This run uses the ASAP7 PDK with modified .lib files. The gates' delay, capacitance and power values were changed, so the results differ from those of the original ASAP7. The other PDK files (.lef, .gds, wire RC) are unchanged.

--- src/rtl/mips_ctrl_pkg.sv ---
// Shared encodings for the multicycle MIPS control path: sequencer states,
// micro-op codes handed to the control decoder, opcodes and ALU operand selects.
package mips_ctrl_pkg;

    typedef enum logic [3:0] {
        S_IDLE   = 4'd0,
        S_FETCH  = 4'd1,
        S_DECODE = 4'd2,
        S_EXEC_R = 4'd3,
        S_EXEC_I = 4'd4,
        S_ADDR   = 4'd5,
        S_MEM_RD = 4'd6,
        S_MEM_WR = 4'd7,
        S_WB_R   = 4'd8,
        S_WB_I   = 4'd9,
        S_WB_MEM = 4'd10,
        S_BRANCH = 4'd11,
        S_JUMP   = 4'd12,
        S_TRAP   = 4'd13
    } state_e;

    localparam logic [2:0] UOP_NONE    = 3'b000;
    localparam logic [2:0] UOP_REGDST  = 3'b001;
    localparam logic [2:0] UOP_PC_BR   = 3'b010;
    localparam logic [2:0] UOP_PC_J    = 3'b011;
    localparam logic [2:0] UOP_MEM2REG = 3'b100;
    localparam logic [2:0] UOP_MEMWR   = 3'b101;
    localparam logic [2:0] UOP_IRWR    = 3'b110;

    localparam logic [5:0] OP_RTYPE = 6'b000000;
    localparam logic [5:0] OP_ADDI  = 6'b001000;
    localparam logic [5:0] OP_LW    = 6'b100011;
    localparam logic [5:0] OP_SW    = 6'b101011;
    localparam logic [5:0] OP_BEQ   = 6'b000100;
    localparam logic [5:0] OP_J     = 6'b000010;

    localparam logic [1:0] ALU_ADD   = 2'b00;
    localparam logic [1:0] ALU_SUB   = 2'b01;
    localparam logic [1:0] ALU_FUNCT = 2'b10;

    localparam logic [1:0] SRCB_RT     = 2'b00;
    localparam logic [1:0] SRCB_FOUR   = 2'b01;
    localparam logic [1:0] SRCB_IMM    = 2'b10;
    localparam logic [1:0] SRCB_IMM_SH = 2'b11;

    typedef struct packed {
        logic [2:0] code;
        logic [1:0] alu_op;
        logic [1:0] alu_src_b;
        logic       reg_wr;
    } rom_out_t;

endpackage

--- src/rtl/micro_sequencer_if.sv ---
// Control bundle between the IR/flags, the micro-sequencer and the downstream
// control decoder / datapath.
interface micro_sequencer_if;

    logic       en;
    logic [5:0] opcode;
    logic       zero;
    logic       mem_ready;
    logic [2:0] code;
    logic       pc_wr;
    logic       reg_wr;
    logic [1:0] alu_op;
    logic [1:0] alu_src_b;
    logic       illegal;
    logic [3:0] state_o;

    modport master (
        input  en, opcode, zero, mem_ready,
        output code, pc_wr, reg_wr, alu_op, alu_src_b, illegal, state_o
    );

    modport slave (
        output en, opcode, zero, mem_ready,
        input  code, pc_wr, reg_wr, alu_op, alu_src_b, illegal, state_o
    );

endinterface

--- src/rtl/useq_out_rom.sv ---
// Pure state -> {micro-op code, ALU op, ALU B select, regfile write} table.
// Strobes gated by inputs (pc_wr, en) are applied by the sequencer top.
module useq_out_rom
    import mips_ctrl_pkg::*;
(
    input  state_e   state_i,
    output rom_out_t rom_o
);

    always_comb begin
        // NOTE: every output gets a default before the case so no state leaves
        // a field unassigned, which would otherwise infer a latch.
        rom_o = '{code: UOP_NONE, alu_op: ALU_ADD, alu_src_b: SRCB_RT, reg_wr: 1'b0};
        case (state_i)
            S_FETCH: begin
                rom_o.code      = UOP_IRWR;
                rom_o.alu_src_b = SRCB_FOUR;
            end
            S_DECODE: rom_o.alu_src_b = SRCB_IMM_SH;
            S_EXEC_R: rom_o.alu_op    = ALU_FUNCT;
            S_EXEC_I: rom_o.alu_src_b = SRCB_IMM;
            S_ADDR:   rom_o.alu_src_b = SRCB_IMM;
            S_MEM_WR: rom_o.code      = UOP_MEMWR;
            S_WB_R: begin
                rom_o.code   = UOP_REGDST;
                rom_o.reg_wr = 1'b1;
            end
            S_WB_I:   rom_o.reg_wr    = 1'b1;
            S_WB_MEM: begin
                rom_o.code   = UOP_MEM2REG;
                rom_o.reg_wr = 1'b1;
            end
            S_BRANCH: begin
                rom_o.code   = UOP_PC_BR;
                rom_o.alu_op = ALU_SUB;
            end
            S_JUMP:   rom_o.code      = UOP_PC_J;
            default:  ;
        endcase
    end

endmodule

--- src/rtl/micro_sequencer.sv ---
// Multicycle MIPS control sequencer: state register, opcode dispatch and the
// input-gated strobes; static per-state outputs come from useq_out_rom.
module micro_sequencer
    import mips_ctrl_pkg::*;
#(
    parameter bit STALL_EN = 1'b1,
    parameter bit TRAP_EN  = 1'b1
)(
    input logic               clk,
    input logic               rst_n,
    micro_sequencer_if.master bus
);

    state_e   state_q, state_d;
    logic     illegal_q, illegal_d;
    logic     mem_ok;
    rom_out_t rom;

    assign mem_ok = STALL_EN ? bus.mem_ready : 1'b1;

    useq_out_rom u_rom (
        .state_i (state_q),
        .rom_o   (rom)
    );

    always_comb begin
        state_d   = state_q;
        illegal_d = illegal_q;
        if (bus.en) begin
            illegal_d = 1'b0;
            case (state_q)
                S_IDLE:   state_d = S_FETCH;
                S_FETCH:  state_d = mem_ok ? S_DECODE : S_FETCH;
                S_DECODE: begin
                    case (bus.opcode)
                        OP_RTYPE:     state_d = S_EXEC_R;
                        OP_ADDI:      state_d = S_EXEC_I;
                        OP_LW, OP_SW: state_d = S_ADDR;
                        OP_BEQ:       state_d = S_BRANCH;
                        OP_J:         state_d = S_JUMP;
                        default: begin
                            if (TRAP_EN) begin
                                state_d = S_TRAP;
                            end else begin
                                state_d   = S_IDLE;
                                illegal_d = 1'b1;
                            end
                        end
                    endcase
                end
                S_EXEC_R: state_d = S_WB_R;
                S_EXEC_I: state_d = S_WB_I;
                // IR holds the opcode until the next fetch, so re-reading it here is safe.
                S_ADDR:   state_d = (bus.opcode == OP_LW) ? S_MEM_RD : S_MEM_WR;
                S_MEM_RD: state_d = mem_ok ? S_WB_MEM : S_MEM_RD;
                S_MEM_WR: state_d = mem_ok ? S_FETCH : S_MEM_WR;
                S_WB_R, S_WB_I, S_WB_MEM, S_BRANCH, S_JUMP: state_d = S_FETCH;
                S_TRAP:   state_d = S_TRAP;
                default:  state_d = S_IDLE;
            endcase
        end
    end

    // NOTE: state registers use non-blocking assignments so every flop samples
    // the pre-edge value of its neighbours, independent of block ordering.
    always_ff @(posedge clk or negedge rst_n) begin
        if (!rst_n) begin
            state_q   <= S_IDLE;
            illegal_q <= 1'b0;
        end else begin
            state_q   <= state_d;
            illegal_q <= illegal_d;
        end
    end

    always_comb begin
        bus.code      = bus.en ? rom.code : UOP_NONE;
        bus.reg_wr    = bus.en & rom.reg_wr;
        bus.alu_op    = rom.alu_op;
        bus.alu_src_b = rom.alu_src_b;
        bus.illegal   = (state_q == S_TRAP) | illegal_q;
        bus.state_o   = state_q;
        bus.pc_wr     = 1'b0;
        if (bus.en) begin
            case (state_q)
                S_FETCH:  bus.pc_wr = mem_ok;
                S_BRANCH: bus.pc_wr = bus.zero;
                S_JUMP:   bus.pc_wr = 1'b1;
                default:  bus.pc_wr = 1'b0;
            endcase
        end
    end

endmodule

--- src/flat_wrapper.sv ---
// flat-port wrapper written by rule: the top's interface ports become plain ports
module micro_sequencer_flat import mips_ctrl_pkg::*;
#(
    parameter bit STALL_EN = 1'b1,
    parameter bit TRAP_EN  = 1'b1
)
  (clk, rst_n, bus_en, bus_opcode, bus_zero, bus_mem_ready, bus_code, bus_pc_wr, bus_reg_wr, bus_alu_op, bus_alu_src_b, bus_illegal, bus_state_o);
  micro_sequencer_if bus_i ();
  input logic clk;
  input logic rst_n;
  input wire logic [$bits(bus_i.en)-1:0] bus_en;
  input wire logic [$bits(bus_i.opcode)-1:0] bus_opcode;
  input wire logic [$bits(bus_i.zero)-1:0] bus_zero;
  input wire logic [$bits(bus_i.mem_ready)-1:0] bus_mem_ready;
  output wire logic [$bits(bus_i.code)-1:0] bus_code;
  output wire logic [$bits(bus_i.pc_wr)-1:0] bus_pc_wr;
  output wire logic [$bits(bus_i.reg_wr)-1:0] bus_reg_wr;
  output wire logic [$bits(bus_i.alu_op)-1:0] bus_alu_op;
  output wire logic [$bits(bus_i.alu_src_b)-1:0] bus_alu_src_b;
  output wire logic [$bits(bus_i.illegal)-1:0] bus_illegal;
  output wire logic [$bits(bus_i.state_o)-1:0] bus_state_o;
  assign bus_i.en = bus_en;
  assign bus_i.opcode = bus_opcode;
  assign bus_i.zero = bus_zero;
  assign bus_i.mem_ready = bus_mem_ready;
  assign bus_code = bus_i.code;
  assign bus_pc_wr = bus_i.pc_wr;
  assign bus_reg_wr = bus_i.reg_wr;
  assign bus_alu_op = bus_i.alu_op;
  assign bus_alu_src_b = bus_i.alu_src_b;
  assign bus_illegal = bus_i.illegal;
  assign bus_state_o = bus_i.state_o;
  micro_sequencer #(.STALL_EN(STALL_EN), .TRAP_EN(TRAP_EN)) u_core (.clk(clk), .rst_n(rst_n), .bus(bus_i));
endmodule
--- config.mk ---
export PLATFORM = asap7
export DESIGN_NAME = micro_sequencer_flat
export DESIGN_NICKNAME = d
export VERILOG_FILES = /design/src/rtl/mips_ctrl_pkg.sv /design/src/rtl/micro_sequencer_if.sv /design/src/rtl/useq_out_rom.sv /design/src/rtl/micro_sequencer.sv /design/src/flat_wrapper.sv
export SDC_FILE = /design/constraint.sdc
export NUM_CORES = 1
export LEC_CHECK = 0
export ABC_CLOCK_PERIOD_IN_PS = 370
export BUFFER_PORTS_ARGS = -buffer_cell BUFx2_ASAP7_75t_R
export CORE_MARGIN = 1
export CORE_UTILIZATION = 50
export CORNER = TC
export DETAILED_ROUTE_END_ITERATION = 12
export GPL_ROUTABILITY_DRIVEN = 1
export PLACE_DENSITY_LB_ADDON = 0.15
export RECOVER_POWER = 50
export SYNTH_ARGS = -nofsm -noshare
export SYNTH_HDL_FRONTEND = slang
export SYNTH_SLANG_ARGS = --single-unit
export TC_NLDM_LIB_FILES = /design/modified/asap7sc7p5t_AO_RVT_TT_nldm_211120.lib /design/modified/asap7sc7p5t_INVBUF_RVT_TT_nldm_220122.lib /design/modified/asap7sc7p5t_OA_RVT_TT_nldm_211120.lib /design/modified/asap7sc7p5t_SIMPLE_RVT_TT_nldm_211120.lib /design/modified/asap7sc7p5t_SEQ_RVT_TT_nldm_220123.lib
--- constraint.sdc ---
# times in ps, capacitances in fF
create_clock -name clk -period 370 [get_ports clk]
set_input_delay 55.5 -clock clk [delete_from_list [all_inputs] [get_ports clk]]
set_output_delay 55.5 -clock clk [all_outputs]
set_load 1 [all_outputs]
--- asap7_excerpts/config.mk ---
# From asap7/config.mk (excerpt)
# The design's config.mk overrides what is set with ?=.
export DONT_USE_CELLS          = *x1p*_ASAP7* *xp*_ASAP7*
export DONT_USE_CELLS          += SDF* ICG*
export PLACE_DENSITY ?= 0.60
export MIN_ROUTING_LAYER       ?= M2
export MIN_CLK_ROUTING_LAYER   ?= M4
export MAX_ROUTING_LAYER       ?= M7
--- asap7_excerpts/tech.lef ---
# From asap7/lef/asap7_tech_1x_201209.lef (excerpt)
LAYER M2
  TYPE ROUTING ;
  DIRECTION HORIZONTAL ;
  WIDTH 0.018 ;
  PITCH 0.045 0.036 ;
END M2
LAYER M3
  TYPE ROUTING ;
  DIRECTION VERTICAL ;
  PITCH 0.036 ;
  WIDTH 0.018 ;
END M3
LAYER M4
  TYPE ROUTING ;
  DIRECTION HORIZONTAL ;
  PITCH 0.048 ;
  WIDTH 0.024 ;
END M4
LAYER M5
  TYPE ROUTING ;
  DIRECTION VERTICAL ;
  PITCH 0.048 ;
  WIDTH 0.024 ;
END M5
LAYER M6
  TYPE ROUTING ;
  DIRECTION HORIZONTAL ;
  PITCH 0.064 ;
  WIDTH 0.032 ;
END M6
LAYER M7
  TYPE ROUTING ;
  DIRECTION VERTICAL ;
  PITCH 0.064 ;
  WIDTH 0.032 ;
  TYPE ROUTING ;
  DIRECTION VERTICAL ;
END M7
# From asap7/lef/asap7sc7p5t_28_R_1x_220121a.lef (excerpt)
SITE asap7sc7p5t
  CLASS CORE ;
  SIZE 0.054 BY 0.270 ;
END asap7sc7p5t
--- asap7_excerpts/setRC.tcl ---
# From asap7/setRC.tcl (excerpt)
# kohm/um and fF/um, for estimates until the routed wires are extracted.
set_layer_rc -layer M2 -resistance 4.62311E-02 -capacitance 1.84542E-01
set_layer_rc -layer M3 -resistance 3.63251E-02 -capacitance 1.53955E-01
set_layer_rc -layer M4 -resistance 2.03083E-02 -capacitance 1.89434E-01
set_layer_rc -layer M5 -resistance 1.93005E-02 -capacitance 1.71593E-01
set_layer_rc -layer M6 -resistance 1.18619E-02 -capacitance 1.76146E-01
set_layer_rc -layer M7 -resistance 1.25311E-02 -capacitance 1.47030E-01
set_wire_rc -signal -resistance 3.23151E-02 -capacitance 1.73323E-01
set_wire_rc -clock -resistance 5.13971E-02 -capacitance 1.44549E-01
--- asap7_excerpts/modified/cells.lib ---
/* modified .lib (not the original values) */
/* Excerpt of the modified library that the flow read. Cells: for some kinds of gate, the type with
   the most instances after synthesis of the first run. It also covers part of the worst setup path
   after synthesis of the first run. Some of that path's arcs have their delay table, with only the
   index points near the path's slews and loads. Of an arc's conditions, only those that set its
   delay on the path are kept. The other tables are samples, cut to their first index points. All
   files have the units and conditions of the first. Everything else is left out. */
/* /design/modified/asap7sc7p5t_AO_RVT_TT_nldm_211120.lib (modified) */
library (asap7sc7p5t_AO_RVT_TT_nldm_211120) {
  delay_model : table_lookup;
  capacitive_load_unit (1,ff);
  leakage_power_unit : "1pW";
  time_unit : "1ps";
  voltage_unit : "1V";
  input_threshold_pct_fall : 50;
  input_threshold_pct_rise : 50;
  nom_voltage : 0.7;
  output_threshold_pct_fall : 50;
  output_threshold_pct_rise : 50;
  slew_lower_threshold_pct_fall : 10;
  slew_lower_threshold_pct_rise : 10;
  slew_upper_threshold_pct_fall : 90;
  slew_upper_threshold_pct_rise : 90;
  lu_table_template (delay_template_7x7_x1) {
    variable_1 : input_net_transition;
    variable_2 : total_output_net_capacitance;
  }
  cell (AO22x1_ASAP7_75t_R) {
    area : 0.13122;
    leakage_power () {
      value : 83.353;
    }
    pin (Y) {
      direction : output;
      function : "(A1 * A2) + (B1 * B2)";
      timing () {
        related_pin : "A2";
        timing_sense : positive_unate;
        timing_type : combinational;
        when : "(A1 * !B1 * B2)";
        cell_rise (delay_template_7x7_x1) {
          index_1 ("10, 20");
          index_2 ("0.72, 1.44, 2.88");
          values ( \
            "32.8136, 38.0008, 47.0715", \
            "37.5258, 42.6992, 51.7754" \
          );
        }
      }
    }
    pin (A1) {
      direction : input;
      capacitance : 0.347156;
    }
    pin (A2) {
      direction : input;
      capacitance : 0.379976;
    }
    pin (B1) {
      direction : input;
      capacitance : 0.369147;
    }
    pin (B2) {
      direction : input;
      capacitance : 0.393801;
    }
  }
}
/* /design/modified/asap7sc7p5t_INVBUF_RVT_TT_nldm_220122.lib (modified) */
library (asap7sc7p5t_INVBUF_RVT_TT_nldm_211120) {
  lu_table_template (delay_template_7x7_x1) {
    variable_1 : input_net_transition;
    variable_2 : total_output_net_capacitance;
  }
  cell (BUFx3_ASAP7_75t_R) {
    area : 0.08748;
    leakage_power () {
      value : 239.424;
    }
    pin (Y) {
      direction : output;
      function : "A";
      timing () {
        related_pin : "A";
        timing_sense : positive_unate;
        timing_type : combinational;
        cell_rise (delay_template_7x7_x1) {
          index_1 ("40, 80, 160");
          index_2 ("5.76, 11.52, 23.04");
          values ( \
            "40.4119, 50.285, 69.4734", \
            "49.4476, 59.3284, 78.5525", \
            "61.7052, 71.6084, 90.7664" \
          );
        }
      }
    }
    pin (A) {
      direction : input;
      capacitance : 0.667365;
    }
  }
  cell (INVx1_ASAP7_75t_R) {
    area : 0.04374;
    leakage_power () {
      value : 45.5313;
    }
    pin (Y) {
      direction : output;
      function : "!A";
      timing () {
        related_pin : "A";
        timing_sense : negative_unate;
        timing_type : combinational;
        cell_rise (delay_template_7x7_x1) {
          index_1 ("5, 10, 20");
          index_2 ("0.72, 1.44, 2.88");
          values ( \
            "10.0844, 14.3682, 22.7402", \
            "12.7011, 16.9592, 25.2768", \
            "16.9261, 22.2922, 30.9003" \
          );
        }
      }
    }
    pin (A) {
      direction : input;
      capacitance : 0.799707;
    }
  }
}
/* /design/modified/asap7sc7p5t_OA_RVT_TT_nldm_211120.lib (modified) */
library (asap7sc7p5t_OA_RVT_TT_nldm_211120) {
  lu_table_template (delay_template_7x7_x1) {
    variable_1 : input_net_transition;
    variable_2 : total_output_net_capacitance;
  }
  cell (OA21x2_ASAP7_75t_R) {
    area : 0.10206;
    leakage_power () {
      value : 135.145;
    }
    pin (Y) {
      direction : output;
      function : "(A1 * B) + (A2 * B)";
      timing () {
        related_pin : "A1";
        timing_sense : positive_unate;
        timing_type : combinational;
        cell_rise (delay_template_7x7_x1) {
          index_1 ("5, 10");
          index_2 ("1.44, 2.88, 5.76");
          values ( \
            "18.09, 21.2529, 26.7426", \
            "19.3944, 22.5551, 28.0381" \
          );
        }
      }
    }
    pin (A1) {
      direction : input;
      capacitance : 0.565778;
    }
    pin (A2) {
      direction : input;
      capacitance : 0.596589;
    }
    pin (B) {
      direction : input;
      capacitance : 0.584107;
    }
  }
}
/* /design/modified/asap7sc7p5t_SIMPLE_RVT_TT_nldm_211120.lib (modified) */
library (asap7sc7p5t_SIMPLE_RVT_TT_nldm_211120) {
  lu_table_template (delay_template_7x7_x1) {
    variable_1 : input_net_transition;
    variable_2 : total_output_net_capacitance;
  }
  power_lut_template (power_template_7x7_x1) {
    variable_1 : input_transition_time;
    variable_2 : total_output_net_capacitance;
  }
  cell (AND2x2_ASAP7_75t_R) {
    area : 0.08748;
    pin (Y) {
      direction : output;
      function : "(A * B)";
      timing () {
        related_pin : "B";
        timing_sense : positive_unate;
        timing_type : combinational;
        cell_rise (delay_template_7x7_x1) {
          index_1 ("10, 20");
          index_2 ("1.44, 2.88");
          values ( \
            "25.2504, 29.5769", \
            "28.9081, 33.2027" \
          );
        }
      }
    }
    pin (A) {
      direction : input;
      capacitance : 0.66699;
    }
    pin (B) {
      direction : input;
      capacitance : 0.726324;
    }
  }
  cell (AND3x1_ASAP7_75t_R) {
    area : 0.08748;
    leakage_power () {
      value : 165.246;
    }
    pin (Y) {
      direction : output;
      function : "(A * B * C)";
      timing () {
        related_pin : "C";
        timing_sense : positive_unate;
        timing_type : combinational;
        cell_rise (delay_template_7x7_x1) {
          index_1 ("20, 40, 80");
          index_2 ("0.72, 1.44, 2.88");
          values ( \
            "31.243, 35.722, 43.4566", \
            "34.7252, 39.3142, 47.1649", \
            "40.0586, 44.7438, 52.7406" \
          );
        }
      }
      internal_power () {
        related_pin : "C";
        rise_power (power_template_7x7_x1) {
          index_1 ("5, 10, 20");
          index_2 ("0.72, 1.44, 2.88");
          values ( \
            "0.0961498, 0.100344, 0.104852", \
            "0.092988, 0.09699, 0.101525", \
            "0.0883267, 0.0919577, 0.0942104" \
          );
        }
      }
    }
    pin (A) {
      direction : input;
      capacitance : 0.813862;
    }
    pin (B) {
      direction : input;
      capacitance : 0.763161;
    }
    pin (C) {
      direction : input;
      capacitance : 0.76216;
    }
  }
  cell (NAND2x1_ASAP7_75t_R) {
    area : 0.08748;
    leakage_power () {
      value : 125.905;
    }
    pin (Y) {
      direction : output;
      function : "(!A) + (!B)";
      timing () {
        related_pin : "A";
        timing_sense : negative_unate;
        timing_type : combinational;
        cell_rise (delay_template_7x7_x1) {
          index_1 ("5, 10");
          index_2 ("0.72, 1.44, 2.88");
          values ( \
            "12.9714, 16.6766, 23.9035", \
            "15.1156, 18.9425, 26.1453" \
          );
        }
      }
    }
    pin (A) {
      direction : input;
      capacitance : 1.25753;
    }
    pin (B) {
      direction : input;
      capacitance : 1.25772;
    }
  }
  cell (NOR2x1_ASAP7_75t_R) {
    area : 0.08748;
    leakage_power () {
      value : 64.009;
    }
    pin (Y) {
      direction : output;
      function : "(!A * !B)";
      timing () {
        related_pin : "A";
        timing_sense : negative_unate;
        timing_type : combinational;
        cell_rise (delay_template_7x7_x1) {
          index_1 ("5, 10, 20");
          index_2 ("0.72, 1.44, 2.88");
          values ( \
            "13.6743, 17.808, 25.9515", \
            "15.8897, 20.056, 28.2419", \
            "19.407, 24.0431, 32.2728" \
          );
        }
      }
      internal_power () {
        related_pin : "B";
        rise_power (power_template_7x7_x1) {
          index_1 ("5, 10, 20");
          index_2 ("0.72, 1.44, 2.88");
          values ( \
            "0.191588, 0.195343, 0.198041", \
            "0.185514, 0.191292, 0.192894", \
            "0.181343, 0.184422, 0.187842" \
          );
        }
      }
    }
    pin (A) {
      direction : input;
      capacitance : 0.991346;
    }
    pin (B) {
      direction : input;
      capacitance : 1.00701;
    }
  }
  cell (OR3x1_ASAP7_75t_R) {
    area : 0.08748;
    leakage_power () {
      value : 159.046;
    }
    pin (Y) {
      direction : output;
      function : "(A) + (B) + (C)";
      timing () {
        related_pin : "A";
        timing_sense : positive_unate;
        timing_type : combinational;
        cell_rise (delay_template_7x7_x1) {
          index_1 ("5, 10, 20");
          index_2 ("0.72, 1.44");
          values ( \
            "11.5751, 14.2375", \
            "13.0329, 15.6904", \
            "15.5342, 18.1981" \
          );
        }
      }
    }
    pin (A) {
      direction : input;
      capacitance : 0.65066;
    }
    pin (B) {
      direction : input;
      capacitance : 0.608368;
    }
    pin (C) {
      direction : input;
      capacitance : 0.608683;
    }
  }
  cell (TIEHIx1_ASAP7_75t_R) {
    area : 0.04374;
    leakage_power () {
      value : 0.929443;
    }
    pin (H) {
      direction : output;
      function : "1";
    }
  }
  cell (XNOR2x2_ASAP7_75t_R) {
    area : 0.16038;
    leakage_power () {
      value : 248.364;
    }
    pin (Y) {
      direction : output;
      function : "(A * B) + (!A * !B)";
      timing () {
        related_pin : "A";
        timing_sense : positive_unate;
        timing_type : combinational;
        when : "B";
        cell_rise (delay_template_7x7_x1) {
          index_1 ("5, 10");
          index_2 ("1.44, 2.88, 5.76");
          values ( \
            "18.0987, 21.1532, 26.3985", \
            "19.053, 22.107, 27.3535" \
          );
        }
      }
    }
    pin (A) {
      direction : input;
      capacitance : 1.05047;
    }
    pin (B) {
      direction : input;
      capacitance : 1.01558;
    }
  }
}
/* /design/modified/asap7sc7p5t_SEQ_RVT_TT_nldm_220123.lib (modified) */
library (asap7sc7p5t_SEQ_RVT_TT_nldm_220123) {
  lu_table_template (delay_template_7x7) {
    variable_1 : input_net_transition;
    variable_2 : total_output_net_capacitance;
  }
  power_lut_template (passive_power_template_7x1) {
    variable_1 : input_transition_time;
  }
  cell (DFFASRHQNx1_ASAP7_75t_R) {
    area : 0.37908;
    leakage_power () {
      value : 412.634;
    }
    pin (QN) {
      direction : output;
      function : "IQN";
      timing () {
        related_pin : "CLK";
        timing_sense : non_unate;
        timing_type : rising_edge;
        cell_rise (delay_template_7x7) {
          index_1 ("5, 10");
          index_2 ("5.76, 11.52, 23.04");
          values ( \
            "89.3928, 116.827, 168.812", \
            "91.3474, 118.782, 170.766" \
          );
        }
      }
    }
    pin (CLK) {
      direction : input;
      capacitance : 0.416609;
      internal_power () {
        when : "(!D * !RESETN * !SETN * !QN)";
        rise_power (passive_power_template_7x1) {
          index_1 ("5, 10, 20");
          values ( \
            "0.288375, 0.285237, 0.279966" \
          );
        }
      }
    }
    pin (D) {
      direction : input;
      capacitance : 0.505511;
    }
    pin (RESETN) {
      direction : input;
      capacitance : 0.665811;
    }
    pin (SETN) {
      direction : input;
      capacitance : 0.971505;
    }
    ff (IQN,IQNN) {
      clear : "!SETN";
      clocked_on : "CLK";
      next_state : "!D";
      preset : "!RESETN";
    }
  }
}
(results with the modified .lib)
After elaboration in Yosys (flattened, before gate mapping)
Index checks and enable logic that the tools add are counted.
Storage, ports and cells
  input bits: 11
  register bits after elaboration: 4
  output and inout port bits: 14
  logic and storage cells: 39
Operators by class
  multiplexer cells: 13
  equality and inequality tests: 18
  reductions and logical operators: 6
  bitwise logic cells: 1
Operator list (count)
  4-bit one-hot mux with 9 select lines: 1
  4-bit == test (second input constant): 6
  4-bit one-hot mux with 5 select lines: 1
  3-bit one-hot mux with 6 select lines: 1
  4-bit by 3-bit == test with 1-bit output (second input constant): 4
  6-bit == test (second input constant): 2
  4-bit by 2-bit == test with 1-bit output (second input constant): 2
  6-bit by 2-bit == test with 1-bit output (second input constant): 1
  6-bit by 3-bit == test with 1-bit output (second input constant): 1
  6-bit by 4-bit == test with 1-bit output (second input constant): 1
  6-bit zero test: 1
  3-bit 2-to-1 mux: 2
  2-bit one-hot mux with 3 select lines: 1
  6-bit OR reduction: 1
  4-bit by 1-bit == test with 1-bit output (second input constant): 1
  4-bit zero test: 1
  4-bit 2-to-1 mux: 1
  2-bit one-hot mux with 2 select lines: 1
  2-bit OR reduction: 2
  1-bit 2-to-1 mux: 3
  1-bit one-hot mux with 3 select lines: 1
  3-bit OR reduction: 1
  2-bit 2-to-1 mux: 1
  1-bit AND: 1

Longest topological paths before layout
Gate-level depths: netlist of the first run.
  word-level depth: 4
  gate-level depth with buffers: 6
  depth with buffers taken out: 4

By module
From an unflattened synthesis of the first run, not the netlist that was laid out.
Unflattened totals
  cell total of the unflattened synthesis: 86
  area, all modules: 9.987 um^2
By module, submodules not included
  micro_sequencer: times used 1, area each 7.684 um^2, cells each 63, seq. area each 1.516 um^2
  useq_out_rom: times used 1, area each 2.304 um^2, cells each 23, seq. area each 0.000 um^2

Worst setup path before layout of the first run
OpenSTA, ideal clock, no wires.
  path type: register to output
  start: register u_core.state_q[2], in the netlist u_core.bus.state_o[2]
  end: output port bus_code[2]
  path slack: 64.2 ps
  stages on the path, launching flop included: 5
  path buffers: 1
  data required time: 314.5 ps
  arrival time: 250.4 ps
  path through: DFFASRHQNx1 BUFx3 AND3x1 AO22x1 AND2x2
On the way
  word-level cells in the longest chain between the ends: 3
  elaborated cells on any way between the ends: 8
  those cells by class: eq/ne (6); mux (2)
RTL lines
  from (decl): line micro_sequencer.sv:14  | state_e state_q, state_d;
  from (signal assigned): line micro_sequencer.sv:71  | state_q <= state_d;
  4-bit == test, or another cell as far along: line useq_out_rom.sv:14  | case (state_i)
  3-bit one-hot mux with 6 select lines (*): line useq_out_rom.sv:14
  3-bit 2-to-1 mux (*): line micro_sequencer.sv:77  | bus.code = bus.en ? rom.code : UOP_NONE;
  to (decl): line flat_wrapper.sv:15  | output wire logic [$bits(bus_i.code)-1:0] bus_code;
Every way passes the cells marked *; elsewhere a longest branch is shown, timed or not.

Worst setup path after layout of the first run
  start: register u_core.state_q[3], in the netlist u_core.bus.state_o[3]
  end: output port bus_code[2]
The elaborated chain is that of the path after synthesis.

Use of the excerpt's cells after synthesis of the first run
Cells by type
  AND3x1: count 10, area 0.875 um^2
  NOR2x1: count 7, area 0.612 um^2
  AND2x2: count 6, area 0.525 um^2
  INVx1: count 5, area 0.219 um^2
  DFFASRHQNx1: count 4, area 1.516 um^2
  AO22x1: count 4, area 0.525 um^2
  OA21x2: count 4, area 0.408 um^2
  BUFx3: count 4, area 0.350 um^2
  OR3x1: count 4, area 0.350 um^2
  NAND2x1: count 3, area 0.262 um^2
  XNOR2x2: count 2, area 0.321 um^2
  TIEHIx1: count 1, area 0.044 um^2
  types not in the excerpt (18): count 26, area 3.149 um^2
  total: count 80, area 9.156 um^2

Slew, load and delay along the worst setup path after synthesis of the first run
OpenSTA, ideal clock, no wires.
Launch
  path type: register to output
  launch clock arrival: 0.0 ps
Arc by arc
  DFFASRHQNx1: pins CLK to QN, edge in and out rise to rise, input transition 0.0 ps, fanout 5, output load 7.74 fF, arc delay 96.9 ps
  BUFx3: pins A to Y, edge in and out rise to rise, input transition 89.8 ps, fanout 10, output load 7.36 fF, arc delay 53.7 ps
  AND3x1: pins C to Y, edge in and out rise to rise, input transition 34.4 ps, fanout 2, output load 0.97 fF, arc delay 35.3 ps
  AO22x1: pins A2 to Y, edge in and out rise to rise, input transition 18.7 ps, fanout 1, output load 0.73 fF, arc delay 36.9 ps
  AND2x2: pins B to Y, edge in and out rise to rise, input transition 19.7 ps, fanout 1, output load 1.00 fF, arc delay 27.5 ps
At the end point
  arrival time: 250.4 ps
  data required time: 314.5 ps
  path slack: 64.1 ps

(results with the modified .lib)
==> results of run 1 <==
[what timing repair did]
action / in CTS / in global routing
gates cloned: 0 / 0
setup endpoints to repair: 2 / 1
hold buffers: 0 / 0
setup buffers: 3 / 3
[through the flow]
step | cell area, sq um | std cells
final | 12.3 | 146
after global routing | 12.3 | 146
after CTS | 12.3 | 143
after detailed placement | 11.7 | 137
after global placement | 11.7 | 137
after floorplan | 9.29 | 83
[critical path, cell delays in order (launching register included)]
cell and delay [ps]:
DFFASRHQNx1 89, BUFx3 47, AND2x2 31, AO22x1 39, AND2x2 27, BUFx2 25
[power by group]
group | switching (W) | internal (W)
combinational | 0.0000677 | 0.0000737
clock | 0.00000523 | 0.00000819
sequential | 0.00000617 | 0.0000200
[cell type report]
type                            instances  area [sq um]  share of cell area
Multi-Input combinational cell         60          6.08               0.496
Tie cell                                4         0.175              0.0143
Clock buffer                            3         0.219              0.0178
Timing Repair Buffer                   36          2.81               0.229
Inverter                                9         0.583              0.0476
Tap cell                               30         0.875              0.0713
Sequential cell                         4          1.52               0.124
[per-layer routing]
layer | up-vias | GRT usage
M3 | 72 | 0.125
M7 | - | 0
M4 | 16 | 0.0186
M5 | 0 | 0.0369
M1 | 351 | -
M6 | 0 | 0
M2 | 486 | 0.133
[cells in the final DEF, fill, tap and decap left out, types with 2 or more instances in the layout]
master,n
OA211x2,2
AO22x1,4
DFFASRHQNx1,4
INVx1,5
AO21x2,2
TIEHIx1,4
NOR2x1,7
AND3x1,10
NAND2x1,3
OR3x1,4
BUFx2,30
OA21x2,4
AND2x2,6
XNOR2x2,2
OR4x1,3
INVx2,2
OR2x2,2
BUFx3,8
AO21x1,3
[path summary, 6_finish.rpt]
path                                                     endpoint  slack, ps
worst min register to register  u_core.bus.state_o[2]$_DFFE_PN0P_        136
worst min-delay path            u_core.bus.state_o[2]$_DFFE_PN0P_          1
worst max register to register  u_core.bus.state_o[3]$_DFFE_PN0P_         66
min in group clk                u_core.bus.state_o[2]$_DFFE_PN0P_         80
worst max-delay path                                  bus_code[2]         10
max in group asynchronous       u_core.bus.state_o[0]$_DFFE_PN0P_        350
[synth_stat cells (3+ instances only)]
library cell  count
OA21x2            4
AO21x1            3
AND2x2            6
OR3x1             4
BUFx3             4
INVx1             5
OR4x1             3
AO22x1            4
NOR2x1            7
NAND2x1           3
AND3x1           10
DFFASRHQNx1       4
[logic make-up after synthesis]
group,synth area share
compound gates,0.225
xor+xnor,0.0525
buf+inv,0.146
flops,0.166
other cells,0.00478
simple gates,0.406
==> flow_summary.toml, run 1 <==
[power]
peakVddDrop_mv = 6.05
power_leakage_nw = 12.3
p_per_area_nw_per_um2 = 14800
power_w = 0.000181

[route]
routed.top_layer = "M5"
remaining_drc_errors = 0
vias = 925
viasPerCell = 6.34
route.m3.wl_um = 102
drt_iter0_markers = 10
routed_wl_um = 211
postRouteAntennaNets = 0
drt-m2-wl_um = 74
drt-wirelength-per-cell_um = 1.45
dr_wl_m4_um = 21
dr.pass1.iters = 2

[floorplan]
dieWidth_um = 6.28
fp.coreArea_sq_um = 17.1
die-area_sq_um = 39.4
die_y_um = 6.28
pin_count = 25
num_rows = 15
start_util = 0.537

[synthesis]
syn_area_per_cell_sq_um = 0.114
synthTopCellsByArea = "DFFASRHQNx1 17%, AND3x1 9.6%, NOR2x1 6.7%, AND2x2 5.7%, AO22x1 5.7%"
synth_cells = 80
synth_top_cell_by_area = "DFFASRHQNx1"
ys_warn_count = 1
synth_flop_cell = "DFFASRHQNx1"
yosysTopAreaCellShare = 0.166
synth.distinct_cells = 30
netlist_area_sq_um = 9.16
seq_area_frac_synth = 0.166
synth-seq-cells = 4
synth_async_sr_flop_share = 1.00

[sta]
max_slew_margin = 0.775
fmax_mhz = 2780
hold_slack_ps = 1.11
skew_ps = 3.03
setup_viol = 0
rsz0062_at_grt = "no"
period_share = 0.973
fin_crit_ps = 360
hold_viol = 0
drv_slew = 0
finalSetupTns_ps = 0
tightest_slew_ps = 72.1
worst_slack_ps = 9.86

[worst_setup_path]
rr_startpoint = "u_core.bus.state_o[3]$_DFFE_PN0P_"
worstPathArrival_ps = 305
ff2ff_path_depth = 6
cp-end-kind = "output port"
critical_path_required_ps = 315
worstSetupStartpoint = "u_core.bus.state_o[3]$_DFFE_PN0P_"
path_class = "reg -> out"
path_max_fanout = 6
crit_path_start_kind = "register"

[finish]
n_antenna_cell = 0
n_fill_cell = 107
largest_reg_flops = 4
nets = 129
drive_gt1_frac = 0.552
fin_util = 0.719
area_growth_pct = 33.9

[global_routing]
grt_start_max_net_pins = 17
grt_pass1_vias = 851
grt_use_total = 0.0640
grt_remaining_overflow = 0
grt_pass1_wl_um = 338

[run]
maxCapViolCount = 0

[min_path]
hold_class = "in -> async"

[placement]
pre_cts_ws_ps = 48.0
port_buffers = 24
hpwl_um = 162
gp_congestion = 0.502

[clocking]
cts.clk_slew.worst_paths_ps = 14
tritoncts = "done"
cts_buffers = 3
cts_root_buf = "BUFx2"
clockBufferDepth = 2
cts_resized = 0
cts_sinks = 4
h-tree-depth = 1
clk_latency_ps = 45

[run_status]
status = "finished, final reports clean"
(Power assumes the default switching activity.)
==> inputs of run 2 (changes only) <==
--- a/config.mk
+++ b/config.mk
@@ -13,7 +13,6 @@
 export DETAILED_ROUTE_END_ITERATION = 12
 export GPL_ROUTABILITY_DRIVEN = 1
 export PLACE_DENSITY_LB_ADDON = 0.15
-export RECOVER_POWER = 50
 export SYNTH_ARGS = -nofsm -noshare
 export SYNTH_HDL_FRONTEND = slang
 export SYNTH_SLANG_ARGS = --single-unit
(results with the modified .lib)
==> flow_summary.toml, run 2 (synthesis results as in run 1) <==
[finish]
largest_reg_flops = 4
layout_common_cells = "27 x BUFx2, 10 x AND3x1, 10 x BUFx3"
regArea_sq_um = 1.52
area_growth_pct = 36.9
drive_gt1_frac = 0.560
final_common_cell = "BUFx2"
n_fill_cell = 104
final_cells = 146
finalInstanceArea_sq_um = 12.5
nets = 129
n_antenna_cell = 0
multi_input_area_sq_um = 6.25
fin_util = 0.735

[power]
p_per_area_nw_per_um2 = 14700
pwr-share-seq = 0.143
pwr-share-comb = 0.784
power_leakage_nw = 12.8
switching_share = 0.437
peakVddDrop_mv = 6.29
p_clk_frac = 0.073
switchingPower_w = 0.0000807
p_int_w = 0.000104

[clocking]
cts_hold_buf = 0
cts_sinks = 4
clk_latency_ps = 45
h-tree-depth = 1
cts_resized = 0
cts_root_buf = "BUFx2"
tritoncts = "done"
cts.clk_slew.worst_paths_ps = 14
clockBufferDepth = 2
cts_buffers = 3

[route]
drt_iter0_markers = 8
viasPerCell = 6.34
dr.pass1.iters = 2
postRouteAntennaNets = 0
vias = 926
remaining_drc_errors = 0
dr_wl_m4_um = 22
drt-m2-wl_um = 72
drt-wirelength-per-cell_um = 1.44
routed_wl_um = 210
route.m3.wl_um = 101

[floorplan]
num_rows = 15
die_y_um = 6.28
die-area_sq_um = 39.4
fp.coreArea_sq_um = 17.1
dieWidth_um = 6.28
pin_count = 25
start_util = 0.537

[worst_setup_path]
slowest_delay_ps = 67
worstPathArrival_ps = 305
path_max_fanout = 16
slowest_stage = "DFFASRHQNx1"
path_class = "reg -> out"
critical_path_required_ps = 315
path_cells = "BUFx6f -> AND2x2 -> AO22x1 -> AND3x1 -> OA21x2 -> BUFx2"
cp-end-kind = "output port"
crit_path_start_kind = "register"

[sta]
drv_slew = 0
fmax_mhz = 2770
setup_viol = 0
max_slew_margin = 0.778
rsz0062_at_grt = "no"
finalSetupTns_ps = 0
hold_viol = 0
period_share = 0.975
skew_ps = 3.07
fin_crit_ps = 361
tightest_slew_ps = 71.1

[global_routing]
grt_start_max_net_pins = 17
grt_remaining_overflow = 0
grt_pass1_wl_um = 338
grt_use_total = 0.0640
grt_pass1_vias = 851

[min_path]
hold_class = "in -> async"

[placement]
hpwl_um = 162
port_buffers = 24
gp_congestion = 0.502
place_inst = 137
dpl-instance-area_sq_um = 11.7

[run_status]
status = "finished, final reports clean"

[run]
maxCapViolCount = 0
-- run 2: cell count changes in the layout (fill, tap and decap cells not counted) --
cell    before  now
BUFx6f       1    2
BUFx2       30   27
BUFx3        8   10
AND5x1       1    0
AND5x2       0    1
-- run 2: critical path: cells and delay by family (launching register included) --
family,cells,cell delay [ps]
buffers and inverters,2,64
AND/OR/NAND/NOR,2,64
AO/OA/AOI/OAI,2,61
flip-flops,1,67
-- run 2: final timing paths --
| check | start | slack (ps) | depth (start not counted) | endpoint |
|---|---|---|---|---|
| min | rst_n | 1 | 1 | u_core.bus.state_o[2]$_DFFE_PN0P_ |
| max reg2reg | u_core.bus.state_o[3]$_DFFE_PN0P_ | 64 | 6 | u_core.bus.state_o[3]$_DFFE_PN0P_ |
| min reg2reg | u_core.bus.state_o[2]$_DFFE_PN0P_ | 121 | 3 | u_core.bus.state_o[2]$_DFFE_PN0P_ |
| max | u_core.bus.state_o[1]$_DFFE_PN0P_ | 9 | 6 | bus_pc_wr |
| max in group asynchronous | rst_n | 350 | 1 | u_core.bus.state_o[0]$_DFFE_PN0P_ |
| min in group clk | bus_opcode[4] | 79 | 3 | u_core.bus.state_o[2]$_DFFE_PN0P_ |
-- run 2: repair_timing --
action / 4_1_cts / 5_1_grt
setup buffers: 3 / 3
endpoints found under the setup margin: 2 / 1
hold endpoints to repair: 0 / 0
-- run 2: layout make-up --
| type | instances | share of cell area |
|---|---|---|
| sequential | 4 | 0.121 |
| tie | 4 | 0.0140 |
| clock buffer | 3 | 0.0174 |
| tap | 30 | 0.0698 |
| timing repair buffer | 36 | 0.233 |
| inverter | 9 | 0.0465 |
| multi-input combinational | 60 | 0.499 |
-- run 2: per-layer routing --
metal,track usage,up-vias,part of all wire
M7,0,-,0
M2,0.133,485,0.34
M4,0.0186,18,0.10
M5,0.0369,0,0.067
M3,0.125,72,0.48
M1,-,351,-
M6,0,0,0
-- run 2: power by group through the flow --
stage	clock network, W	registers [W]	logic [W]
after floorplan	0	0.0000282	0.000108
after global placement	0	0.0000320	0.000129
after detailed placement	0	0.0000323	0.000128
after CTS	0.0000132	0.0000288	0.000136
after global routing	0.0000144	0.0000267	0.000150
final	0.0000135	0.0000264	0.000145
-- run 2: per-stage QoR --
stage,worst slack [ps],total power (W),hold slack [ps]
finish,9.35,0.000185,1.19
global placement,47.5,0.000161,50.8
CTS,8.48,0.000178,2.27
global route,0.0552,0.000191,-1.96
floorplan,64.1,0.000136,31.6
detailed placement,48.0,0.000161,51.0
